**src/rtl/direction_input.sv**
```systemverilog
// Button conditioner for the 2048 game: synchronizes and debounces the four raw
// buttons and turns each clean press into one registered one-hot direction pulse.
module direction_input #(
    parameter int DEBOUNCE_CYCLES = 250000,
    parameter int LOCKOUT_CYCLES  = 50000
) (
    input  logic       clk,
    input  logic       rst,
    input  logic       btn_right,
    input  logic       btn_left,
    input  logic       btn_up,
    input  logic       btn_down,
    output logic [3:0] direction,
    output logic       busy
);

    localparam int DB_W = $clog2(DEBOUNCE_CYCLES + 1);
    localparam int LK_W = $clog2(LOCKOUT_CYCLES + 1);
    localparam logic [DB_W-1:0] DB_LAST = DB_W'(DEBOUNCE_CYCLES - 1);
    localparam logic [LK_W-1:0] LK_LAST = LK_W'(LOCKOUT_CYCLES - 1);

    typedef enum logic [1:0] {
        IDLE    = 2'd0,
        EMIT    = 2'd1,
        LOCKOUT = 2'd2
    } state_t;

    // Bit order matches the one-hot output code: right, down, up, left.
    logic [3:0] btn_raw;
    assign btn_raw = {btn_left, btn_up, btn_down, btn_right};

    logic [3:0]      sync1_q, sync1_d;
    logic [3:0]      sync2_q, sync2_d;
    logic [3:0]      stable_q, stable_d;
    logic [3:0]      stable_dly_q, stable_dly_d;
    logic [DB_W-1:0] cnt_q [4];
    logic [DB_W-1:0] cnt_d [4];

    logic [3:0]      press;
    logic            cand_valid;

    state_t          state_q, state_d;
    logic [LK_W-1:0] lock_q, lock_d;
    logic [3:0]      dir_q, dir_d;
    logic [3:0]      pend_code_q, pend_code_d;
    logic            pend_valid_q, pend_valid_d;

    always_comb begin
        sync1_d      = btn_raw;
        sync2_d      = sync1_q;
        stable_dly_d = stable_q;
        stable_d     = stable_q;
        for (int i = 0; i < 4; i++) begin
            cnt_d[i] = '0;
            if (sync2_q[i] != stable_q[i]) begin
                if (cnt_q[i] == DB_LAST) begin
                    stable_d[i] = sync2_q[i];
                end else begin
                    cnt_d[i] = cnt_q[i] + 1'b1;
                end
            end
        end
    end

    // Simultaneous presses are ambiguous, so only a lone press is a candidate.
    assign press      = stable_q & ~stable_dly_q;
    assign cand_valid = $onehot(press);

    always_comb begin
        state_d      = state_q;
        lock_d       = lock_q;
        dir_d        = 4'b0000;
        pend_code_d  = pend_code_q;
        pend_valid_d = pend_valid_q;
        case (state_q)
            IDLE: begin
                if (cand_valid) begin
                    state_d = EMIT;
                    dir_d   = press;
                end
            end
            EMIT: begin
                state_d = LOCKOUT;
                lock_d  = '0;
            end
            LOCKOUT: begin
                if (lock_q == LK_LAST) begin
                    lock_d = '0;
                    if (pend_valid_q) begin
                        state_d      = EMIT;
                        dir_d        = pend_code_q;
                        pend_valid_d = 1'b0;
                    end else begin
                        state_d = IDLE;
                    end
                end else begin
                    lock_d = lock_q + 1'b1;
                end
            end
            default: state_d = IDLE;
        endcase
        // Written after the consume above so a press on the consume cycle survives.
        if (cand_valid && state_q != IDLE) begin
            pend_code_d  = press;
            pend_valid_d = 1'b1;
        end
    end

    always_ff @(posedge clk or negedge rst) begin
        if (!rst) begin
            sync1_q      <= '0;
            sync2_q      <= '0;
            stable_q     <= '0;
            stable_dly_q <= '0;
            for (int i = 0; i < 4; i++) begin
                cnt_q[i] <= '0;
            end
            state_q      <= IDLE;
            lock_q       <= '0;
            dir_q        <= '0;
            pend_code_q  <= '0;
            pend_valid_q <= 1'b0;
        end else begin
            sync1_q      <= sync1_d;
            sync2_q      <= sync2_d;
            stable_q     <= stable_d;
            stable_dly_q <= stable_dly_d;
            for (int i = 0; i < 4; i++) begin
                cnt_q[i] <= cnt_d[i];
            end
            state_q      <= state_d;
            lock_q       <= lock_d;
            dir_q        <= dir_d;
            pend_code_q  <= pend_code_d;
            pend_valid_q <= pend_valid_d;
        end
    end

    assign direction = dir_q;
    assign busy      = (state_q != IDLE);

endmodule

```
**config.mk**
```make
export PLATFORM = asap7
export DESIGN_NAME = direction_input
export DESIGN_NICKNAME = d
export VERILOG_FILES = /design/src/rtl/direction_input.sv
export SDC_FILE = /design/constraint.sdc
export NUM_CORES = 1
export LEC_CHECK = 0
export BUFFER_PORTS_ARGS = -buffer_cell BUFx2_ASAP7_75t_R
export CORE_MARGIN = 1
export CORE_UTILIZATION = 55
export CORNER = TC
export CTS_BUF_LIST = BUFx4_ASAP7_75t_R
export DETAILED_ROUTE_END_ITERATION = 8
export PLACE_DENSITY = 0.74
export SLEW_MARGIN = 20
export SYNTH_ARGS = -nofsm -noshare
export SYNTH_HDL_FRONTEND = slang
export SYNTH_SLANG_ARGS = --single-unit
```
**constraint.sdc**
```tcl
# times in ps, capacitances in fF
create_clock -name clk -period 440 [get_ports clk]
set_clock_uncertainty 15 [all_clocks]
set_input_delay 22 -clock clk [delete_from_list [all_inputs] [get_ports clk]]
set_output_delay 22 -clock clk [all_outputs]
set_load 3 [all_outputs]
```
==> results of run 1 <==
## kinds of logic after synthesis
logic type / after synthesis / synth area share, %
flops: 115 / 52.9
simple gates: 267 / 29.9
xor+xnor: 22 / 4.32
buf+inv: 65 / 3.87
compound gates: 67 / 8.95
other cells: 1 / 0.0531
## state kept, by name, summed over array words and instances (netlist names)
name,cells
stable_dly_d,4
pend_valid_q,1
direction,4
sync1_q,4
lock_q,16
cnt_q,72
state_q,2
stable_dly_q,4
pend_code_q,4
sync2_q,4
## where the power goes
| part | switching (mW) | leakage, nW | internal [mW] |
|---|---|---|---|
| Combinational | 0.0192 | 44.5 | 0.0101 |
| Sequential | 0.00443 | 16.6 | 0.179 |
| Clock | 0.124 | 3.26 | 0.0819 |
| Total | 0.148 | 64.4 | 0.271 |
## layout make-up
cell class	instances	area, µm²
clock buffer	17	1.74
tap	90	2.62
fill	791	53.1
tie	115	5.03
sequential	115	43.6
timing repair buffer	39	3.08
multi-input combinational	356	35.6
inverter	54	2.36
clock inverter	15	1.14
## per-stage QoR
step	hold slack [ps]	setup WS [ps]	cells
after floorplan	-14.2	109	651
after global routing	11.0	80.8	801
after CTS	0.251	88.4	800
after detailed placement	12.5	94.1	744
after global placement	12.4	98.3	744
final	15.5	88.9	801
## placed cells by master, fill, tap and decap left out, types with 5 or more instances in the layout
| cell | synthesis | final |
|---|---|---|
| DFFASRHQNx1 | 115 | 115 |
| TIEHIx1 | 1 | 115 |
| AND3x1 | 62 | 62 |
| INVx1 | 54 | 54 |
| NAND2x1 | 54 | 54 |
| OR3x1 | 39 | 39 |
| BUFx2 | 9 | 33 |
| OR4x1 | 28 | 28 |
| AND2x2 | 25 | 25 |
| OAI21x1 | 21 | 21 |
| XOR2x2 | 19 | 19 |
| BUFx4 | 0 | 17 |
| OR2x2 | 16 | 16 |
| AO21x1 | 15 | 15 |
| NOR2x1 | 13 | 13 |
| OR5x1 | 12 | 12 |
| OA211x2 | 12 | 12 |
| AND4x1 | 10 | 10 |
| OA21x2 | 7 | 7 |
| AO22x1 | 5 | 5 |
| AO32x1 | 5 | 5 |
| INVx2 | 0 | 5 |
## worst max-delay path: stages, from the launching register on
cell and delay (ps):
DFFASRHQNx1 77, OR5x1 76, OR3x1 54, OR4x1 53
XOR2x2 38, AND2x2 19
## worst max path at each step
stage          startpoint         to
6_report        cnt_q[54]  cnt_q[69]
5_1_grt         cnt_q[54]  cnt_q[69]
4_1_cts         cnt_q[54]  cnt_q[69]
3_5_place_dp    cnt_q[54]  cnt_q[69]
3_3_place_gp    cnt_q[54]  cnt_q[69]
2_1_floorplan   cnt_q[36]  cnt_q[51]
## layer usage
layer  vias to the layer above  part of all wire, %
M7                           -                    0
M6                           0                    0
M5                           0                  1.6
M4                          17                  8.0
M3                         283                   51
M2                        3049                   39
M1                        2082                    -
## timing repair
item	CTS	global route
setup buffers	0	0
endpoints found under the setup margin	0	0
hold buffers	24	1
endpoints found under the hold margin	71	5
==> out/metrics.yaml, run 1 <==
min_path:
  worstHoldStart: "btn_right"
  holdPathEnd: "sync1_q[0]"
  holdPathStages: 6
  hp-class: "in2reg"
global_routing:
  m4_usage_pct: 2.58
  grt_pass1_vias: 4903
  busiest_layer: "M2"
  grt_overflow: 0
  grt_use_m2_pct: 19.2
  grt_max_degree: 68
  grt_pass1_wl_um: 2170
  track_usage_pct: 8.22
  use_m3_pct: 16.3
timing:
  min_period_over_period_pct: 79.8
  max_freq_mhz: 2850
  final-hold-violation-count: 0
  setup_viol: 0
  rsz0062_at_grt: "no"
  slew_headroom_pct: 65.5
  period_minus_slack_ps: 351
  tightest_slew_ps: 110
  finalSetupTns_ps: 0
  slew_viol_final: 0
yosys:
  yosys-top-cells-area: "DFFASRHQNx1, AND3x1, NAND2x1, OR3x1, XOR2x2"
  yosysUniqueCellTypes: 29
  synth_area_um2: 82.4
  synth_cells: 537
  synth_most_common_cell: "DFFASRHQNx1"
  synth_top_area_share_pct: 52.9
  syn_area_per_cell_um2: 0.154
  synth_flop_cell: "DFFASRHQNx1"
  ys_async_sr_fraction_pct: 100
  ys_seq_elements: 115
  yosys-top-cells-count: "DFFASRHQNx1, AND3x1, INVx1, NAND2x1, OR3x1"
  ys_warn_count: 1
  synth_area_leader_cell: "DFFASRHQNx1"
  yosysSeqAreaShare_pct: 52.9
detailed_routing:
  firstDrtPassIters: 2
  wl_m2_um: 498
  postRouteAntennaNets: 0
  drt_iter0_drc: 162
  wl_per_cell_um: 1.60
  wl_m3_um: 660
  wl_um: 1280
  vias_per_cell: 6.78
  drt_drc_violations_left: 0
  wl_m4_um: 103
  vias: 5431
placement:
  dpl_cell_area_um2: 90.4
  port-buffer-count: 10
  routabilityCongestion: 0.532
  dp_hpwl_um: 868
cts:
  clk_latency_ps: 75
  cts.sinks: 115
  clk_pin_slew_ps: 22
  ctsRootBufferMaster: "BUFx4"
  cts_buffers: 17
  cts_tree: "done"
  htreeDepth: 4
  clockBufferDepth: 2
worst_setup_path:
  path_class: "reg2reg"
  worstSetupEndpointType: "register"
  reg2reg_depth: 5
  r2r_start: "cnt_q[54]"
  critPathRequiredTime_ps: 482
  worstPathMaxFanout: 8
  reg2reg_slack_ps: 89
  cp-start-kind: "register"
  reg2reg_to: "cnt_q[69]"
  cp.arrival_ps: 393
die:
  start_util_pct: 55.6
  die_w_um: 14.2
  core_area_um2: 148
  dieHeight_um: 14.2
  dieArea_um2: 203
  num_rows: 45
  io_pins: 11
power:
  ir_drop_mv: 1.50
  power_density_nw_per_um2: 4400
  p_total_mw: 0.419
  p_leak_nw: 64.4
outcome:
  status: "finished, final reports clean"
finish:
  nets: 704
  drive_above_1_share_pct: 21.4
  design_area_um2: 95.2
  syn_to_final_growth_pct: 15.4
  finish.utilization_pct: 64.2
  num_antenna_cells: 0
run:
  drv_cap: 0
(Power assumes the default switching activity.)
==> inputs of run 2 (changes only) <==
--- a/config.mk
+++ b/config.mk
@@ -5,13 +5,14 @@
 export SDC_FILE = /design/constraint.sdc
 export NUM_CORES = 1
 export LEC_CHECK = 0
+export ABC_AREA = 1
 export BUFFER_PORTS_ARGS = -buffer_cell BUFx2_ASAP7_75t_R
 export CORE_MARGIN = 1
 export CORE_UTILIZATION = 55
 export CORNER = TC
 export CTS_BUF_LIST = BUFx4_ASAP7_75t_R
 export DETAILED_ROUTE_END_ITERATION = 8
-export PLACE_DENSITY = 0.74
+export PLACE_DENSITY = 0.76
 export SLEW_MARGIN = 20
 export SYNTH_ARGS = -nofsm -noshare
 export SYNTH_HDL_FRONTEND = slang
==> constraint.sdc (replaced) <==
# times in ps, capacitances in fF
create_clock -name clk -period 300 [get_ports clk]
set_clock_uncertainty 15 [all_clocks]
set_input_delay 15 -clock clk [delete_from_list [all_inputs] [get_ports clk]]
set_output_delay 15 -clock clk [all_outputs]
set_load 3 [all_outputs]
==> run 2 against run 1 <==
  * Worst setup slack worse by 74 ps
  * Design area is 23% higher
  * Critical endpoint is now busy
  * Largest power group unchanged
  * Sequential share of layout area is 8.5 points lower
  * Combinational power is 66% higher
  * Area after synthesis is 24% higher
  * Power is 52% higher
  * Flip-flop and latch count stayed put
  * Non-clock buffer count is 13 higher
  * Global-route usage hardly changed
  * Sequential power is 45% higher
==> out/metrics.yaml, run 2 <==
yosys:
  ys_warn_count: 1  # unchanged
  synth_most_common_cell: "NOR2x1"
  synth_area_um2: 102  # +24%
  ys_async_sr_fraction_pct: 100  # unchanged
  ys_seq_elements: 115  # unchanged
  yosysUniqueCellTypes: 35  # +21%
  yosys-top-cells-count: "NOR2x1, DFFASRHQNx1, INVx1"
  yosys-top-cells-area: "DFFASRHQNx1, NOR2x1, NAND2x1, OAI21x1, INVx1"
  syn_area_per_cell_um2: 0.137  # -11%
  synth_top_area_share_pct: 42.6  # -10 points
  yosysSeqAreaShare_pct: 42.6  # -10 points
  synth_cells: 746  # +39%
  synth_flop_cell: "DFFASRHQNx1"
  synth_area_leader_cell: "DFFASRHQNx1"
timing:
  tightest_slew_ps: 150  # +39.2 ps
  final-hold-violation-count: 0  # unchanged
  period_minus_slack_ps: 285
  slew_headroom_pct: 53.2  # -12 points
  finalSetupTns_ps: 0  # unchanged
  min_period_over_period_pct: 94.9
  max_freq_mhz: 3510
  slew_viol_final: 0  # unchanged
  rsz0062_at_grt: "no"
  fin_ws_ps: 15.2  # -73.7 ps
  setup_viol: 0  # unchanged
finish:
  num_antenna_cells: 0  # unchanged
  mostFrequentLayoutCells: "NOR2x1, DFFASRHQNx1, TIEHIx1"
  nFillCells: 1016  # +28%
  design_area_um2: 117  # +23%
  nets: 929  # +32%
  drive_above_1_share_pct: 22.0  # +0.63 points
  layout_commonest_cell: "NOR2x1"
  syn_to_final_growth_pct: 14.2
  top_register: "cnt_q"
  reg_top3: "cnt_q: 72 flops, lock_q: 16 flops"
  largest_register_ffs: 72  # unchanged
power:
  power_density_nw_per_um2: 5440  # +24%
  p_clk_share_pct: 50.5  # +1.3 points
  internal_power_mw: 0.402  # +48%
  p_switching_mw: 0.234  # +59%
  p_leak_nw: 80.0  # +24%
  p_seq_share_pct: 41.9  # -1.9 points
  ir_drop_mv: 2.69  # +79%
  comb_power_share_pct: 7.7  # +0.7 points
  p_sw_share_pct: 36.8  # +1.6 points
worst_setup_path:
  critPathRequiredTime_ps: 270  # -212 ps
  path_class: "reg2out"
  startpoint: "state_q[1]"
  r2r_start: "lock_q[5]"
  worstPathMaxFanout: 7  # -1
  worstSetupEndpointType: "primary output"
  cp-start-kind: "register"
  cp.arrival_ps: 255  # -138 ps
detailed_routing:
  postRouteAntennaNets: 0  # unchanged
  firstDrtPassIters: 3  # +1
  vias_per_cell: 6.16  # -9.2%
  wl_um: 1540  # +20%
  vias: 6381  # +17%
  drt_iter0_drc: 117  # -28%
  drt_drc_violations_left: 0  # unchanged
  wl_per_cell_um: 1.49  # -7.1%
placement:
  dp_hpwl_um: 1150  # +32%
  port-buffer-count: 10  # unchanged
  dpl_cell_area_um2: 112  # +24%
  routabilityCongestion: 0.565  # +6.3%
  place_ws_ps: 25.6  # -68.5 ps
outcome:
  status: "finished, final reports clean"
cts:
  cts_buffers: 17  # unchanged
  cts.sinks: 115  # unchanged
  clockBufferDepth: 2  # unchanged
  cts_tree: "done"
  clk_latency_ps: 75  # about the same
  clk_pin_slew_ps: 22  # about the same
  ctsRootBufferMaster: "BUFx4"
  htreeDepth: 4  # unchanged
die:
  die_w_um: 15.6  # +9.9%
  start_util_pct: 55.8  # +0.16 points
  dieHeight_um: 15.6  # +9.9%
  io_pins: 11  # unchanged
  dieArea_um2: 245  # +21%
  core_area_um2: 184  # +24%
  num_rows: 50  # +11%
global_routing:
  grt_overflow: 0  # unchanged
  track_usage_pct: 8.18  # -0.042 points
  grt_pass1_wl_um: 2670  # +23%
  grt_pass1_vias: 6018  # +23%
  grt_max_degree: 48  # -29%
run:
  drv_cap: 0  # unchanged
min_path:
  hp-class: "in2async"
## run 2: stage by stage
stage | utilization [%] | power [mW] | cells | hold WS, ps
after floorplan | - | 0.304 | 860 | -21.2
after global placement | 60.8 | 0.318 | 977 | 5.40
after detailed placement | 60.8 | 0.318 | 977 | 5.51
after CTS | 63.6 | 0.643 | 1034 | 4.73
after global routing | 63.7 | 0.663 | 1036 | 2.04
final | 63.7 | 0.637 | 1036 | 5.14
## run 2: worst paths after layout
check | endpoint | slack (ps) | cells after the start
max | busy | 15 | 3
min | cnt_q[26] | 5 | 6
max reg2reg | lock_q[4] | 25 | 6
min reg2reg | sync2_q[0] | 30 | 1
max in group asynchronous | cnt_q[49] | 218 | 6
min in group clk | sync1_q[3] | 8 | 6
## run 2: layout make-up
class	count	area, µm²	area share (%)
tie cells	115	5.03	4.30
well taps	100	2.92	2.49
clock buffers	17	1.74	1.48
repair buffers	52	4.17	3.57
flip-flops and latches	115	43.6	37.3
multi-input cells	512	53.0	45.3
clock inverters	15	1.53	1.31
inverters	110	4.97	4.25
## run 2: cells by family (layout without fill, tap and decap cells)
| logic type | Yosys count | after routing | share of synthesized area (%) |
|---|---|---|---|
| and+or+nand+nor | 388 | 388 | 37.1 |
| buffers and inverters | 118 | 194 | 5.65 |
| xor gates and xnor gates | 23 | 23 | 3.62 |
| other | 1 | 115 | 0.0427 |
| AOI/OAI and AO/OA | 101 | 101 | 11.1 |
| DFF | 115 | 115 | 42.6 |
## run 2: what timing repair did
action | CTS | global route
setup buffers | 0 | 2
hold buffers | 25 | 0
hold endpoints to repair | 72 | 0
gates resized for setup | 0 | 0
endpoints found under the setup margin | 0 | 1
## run 2: critical path, stage by stage, from the launching register on
cell	delay, ps
DFFASRHQNx1	74
AND2x2	41
INVx1	31
BUFx2	34
## run 2: routing by layer
metal  up-vias  routed length, µm  track usage (%)
M5           0                 25             1.96
M1        2579                  -                -
M7           -                  0                0
M6           0                  0                0
M2        3553                642             19.3
M4          27                103             2.11
M3         222                770             16.6
## run 2: power groups by stage
stage	registers [mW]	clock network, mW	logic, mW
5_1_grt	0.267	0.343	0.0523
6_report	0.267	0.321	0.0488
2_1_floorplan	0.275	0	0.0290
3_3_place_gp	0.275	0	0.0428
3_5_place_dp	0.275	0	0.0430
4_1_cts	0.267	0.328	0.0484
==> inputs of run 3 (changes only) <==
--- a/config.mk
+++ b/config.mk
@@ -6,12 +6,12 @@
 export NUM_CORES = 1
 export LEC_CHECK = 0
 export ABC_AREA = 1
-export BUFFER_PORTS_ARGS = -buffer_cell BUFx2_ASAP7_75t_R
 export CORE_MARGIN = 1
 export CORE_UTILIZATION = 55
 export CORNER = TC
 export CTS_BUF_LIST = BUFx4_ASAP7_75t_R
 export DETAILED_ROUTE_END_ITERATION = 8
+export DONT_BUFFER_PORTS = 1
 export PLACE_DENSITY = 0.76
 export SLEW_MARGIN = 20
 export SYNTH_ARGS = -nofsm -noshare
==> run 3 against run 2 <==
  * Critical path depth up 3
  * Highest routed layer unchanged
  * Power down 6.3%
  * Core utilization down 0.85 points
  * Sequential power about the same
  * Hold slack worse by 5.7 ps
  * The run now ends with negative hold slack unresolved
  * First-iteration DRC count down 2.6%
==> out/metrics.yaml, run 3 (synthesized netlist as in run 2, its figures left out) <==
detailed_routing:
  postRouteAntennaNets: 0  # unchanged
  drt_drc_violations_left: 0  # unchanged
  wl_m3_um: 864  # +12%
  vias_per_cell: 6.23  # +1.2%
  firstDrtPassIters: 4  # +1
  wl_m4_um: 88  # -15%
  wl_m2_um: 591  # -7.9%
  wl_um: 1570  # +1.6%
  wl_per_cell_um: 1.53  # +3.1%
  vias: 6365  # -0.25%
  drt_iter0_drc: 114  # -2.6%
timing:
  slew_headroom_pct: 25.4  # -28 points
  period_minus_slack_ps: 280  # -4.99 ps
  tightest_slew_ps: 239  # +89.1 ps
  rsz0062_at_grt: "no"
  min_period_over_period_pct: 93.3  # -1.7 points
  setup_viol: 0  # unchanged
  max_freq_mhz: 3570  # +1.8%
  holdWs_ps: -0.578  # -5.72 ps
  final-hold-violation-count: 10  # +10
  finalSetupTns_ps: 0  # unchanged
  slew_viol_final: 0  # unchanged
cts:
  clockBufferDepth: 2  # unchanged
  htreeDepth: 4  # unchanged
  cts_buffers: 17  # unchanged
  cts_setup_buffers: 0  # unchanged
  clk_latency_ps: 72  # -3 ps
  ctsHoldBuffers: 28  # +12%
  cts_tree: "done"
  ctsRootBufferMaster: "BUFx4"
  cts.sinks: 115  # unchanged
  clk_pin_slew_ps: 20  # -2 ps
worst_setup_path:
  cp.arrival_ps: 317  # +62 ps
  worstSetupEndpointType: "register"
  path_class: "reg2reg"
  worstPathMaxFanout: 7  # unchanged
  cp-start-kind: "register"
  critPathRequiredTime_ps: 337  # +67 ps
  reg2reg_depth: 6  # unchanged
finish:
  largest_register_ffs: 72  # unchanged
  drive_above_1_share_pct: 20.7  # -1.3 points
  finish.utilization_pct: 62.8  # -0.85 points
  syn_to_final_growth_pct: 12.7
  mostFrequentLayoutCells: "NOR2x1, DFFASRHQNx1, TIEHIx1"
  final_cells: 1021  # -1.4%
  layout_commonest_cell: "NOR2x1"
  num_antenna_cells: 0  # unchanged
  reg_top3: "cnt_q: 72 flops, lock_q: 16 flops"
  top_register: "cnt_q"
  nets: 918  # -1.2%
outcome:
  violations: "negative hold slack"
  status: "complete, but fails checks"
power:
  p_sw_share_pct: 33.4  # -3.5 points
  p_total_mw: 0.597  # -6.3%
  p_seq_share_pct: 44.8  # +2.9 points
  comb_power_share_pct: 8.1  # +0.4 points
  power_density_nw_per_um2: 5170  # -5.0%
  p_clk_share_pct: 47.1  # -3.4 points
  ir_drop_mv: 2.09  # -22%
  p_switching_mw: 0.199  # -15%
  p_leak_nw: 77.8  # -2.8%
  internal_power_mw: 0.397  # -1.2%
run:
  drv_cap: 0  # unchanged
global_routing:
  grt_pass1_wl_um: 2730  # +2.2%
  grt_overflow: 0  # unchanged
  track_usage_pct: 8.35  # +0.17 points
  grt_max_degree: 116  # +140%
  grt_pass1_vias: 6192  # +2.9%
die:
  dieHeight_um: 15.6  # unchanged
  core_area_um2: 184  # unchanged
  start_util_pct: 55.8  # unchanged
  dieArea_um2: 245  # unchanged
  die_w_um: 15.6  # unchanged
  num_rows: 50  # unchanged
  io_pins: 11  # unchanged
min_path:
  hp-class: "in2async"
placement:
  dp_hpwl_um: 1170  # +1.9%
  dp_cells: 964  # -1.3%
  routabilityCongestion: 0.570  # +0.78%
  port-buffer-count: 0  # -10
-- run 3: cell types whose count changed in the layout (fill, tap and decap cells not counted), moves of 3 or more --
cell   change
BUFx3      -4
INVx2      +5
BUFx2      -7
INVx3      -3
INVx5      -5
-- run 3: path summary, 6_finish.rpt --
| check | start | endpoint | slack (ps) |
|---|---|---|---|
| min reg2reg | sync1_q[0] | sync2_q[0] | 30 |
| max | lock_q[0] | lock_q[8] | 20 |
| max in group asynchronous | rst | lock_q[3] | 185 |
| min in group clk | btn_right | sync1_q[0] | 12 |
| min | rst | lock_q[10] | -0.6 |
| max reg2reg | lock_q[0] | lock_q[8] | 20 |
-- run 3: per-layer routing --
| layer | share of wire, % | vias to the layer above | GRT usage (%) |
|---|---|---|---|
| M7 | 0 | - | 0 |
| M1 | - | 2553 | - |
| M4 | 5.6 | 23 | 2.32 |
| M3 | 55 | 195 | 18.5 |
| M2 | 38 | 3594 | 17.8 |
| M6 | 0 | 0 | 0 |
| M5 | 1.3 | 0 | 1.77 |
-- run 3: area by class of cell --
type	count	area, µm²
clock buffer	19	1.94
clock inverter	9	0.569
fill	973	68.3
inverter	110	4.97
multi-input combinational	512	53.0
sequential	115	43.6
tap	100	2.92
tie	115	5.03
timing repair buffer	41	3.37
-- run 3: per-stage QoR --
stage	instance area [µm²]	worst slack (ps)
finish	115	20.2
floorplan	107	37.5
global route	115	11.5
global placement	111	27.9
detailed placement	111	19.9
CTS	115	20.5
-- run 3: power groups by stage --
stage	registers [mW]	clock network [mW]	logic (mW)
final	0.267	0.281	0.0483
after global routing	0.267	0.299	0.0518
after CTS	0.267	0.284	0.0476
after detailed placement	0.275	0	0.0321
after global placement	0.275	0	0.0318
after floorplan	0.275	0	0.0290
-- run 3: critical path: stages (launching register included) --
cell and delay (ps):
DFFASRHQNx1 79, NOR2x2 31, NAND2x2 25, NOR2x2 25, AOI21x1 46, INVx3 21
OAI22x1 15
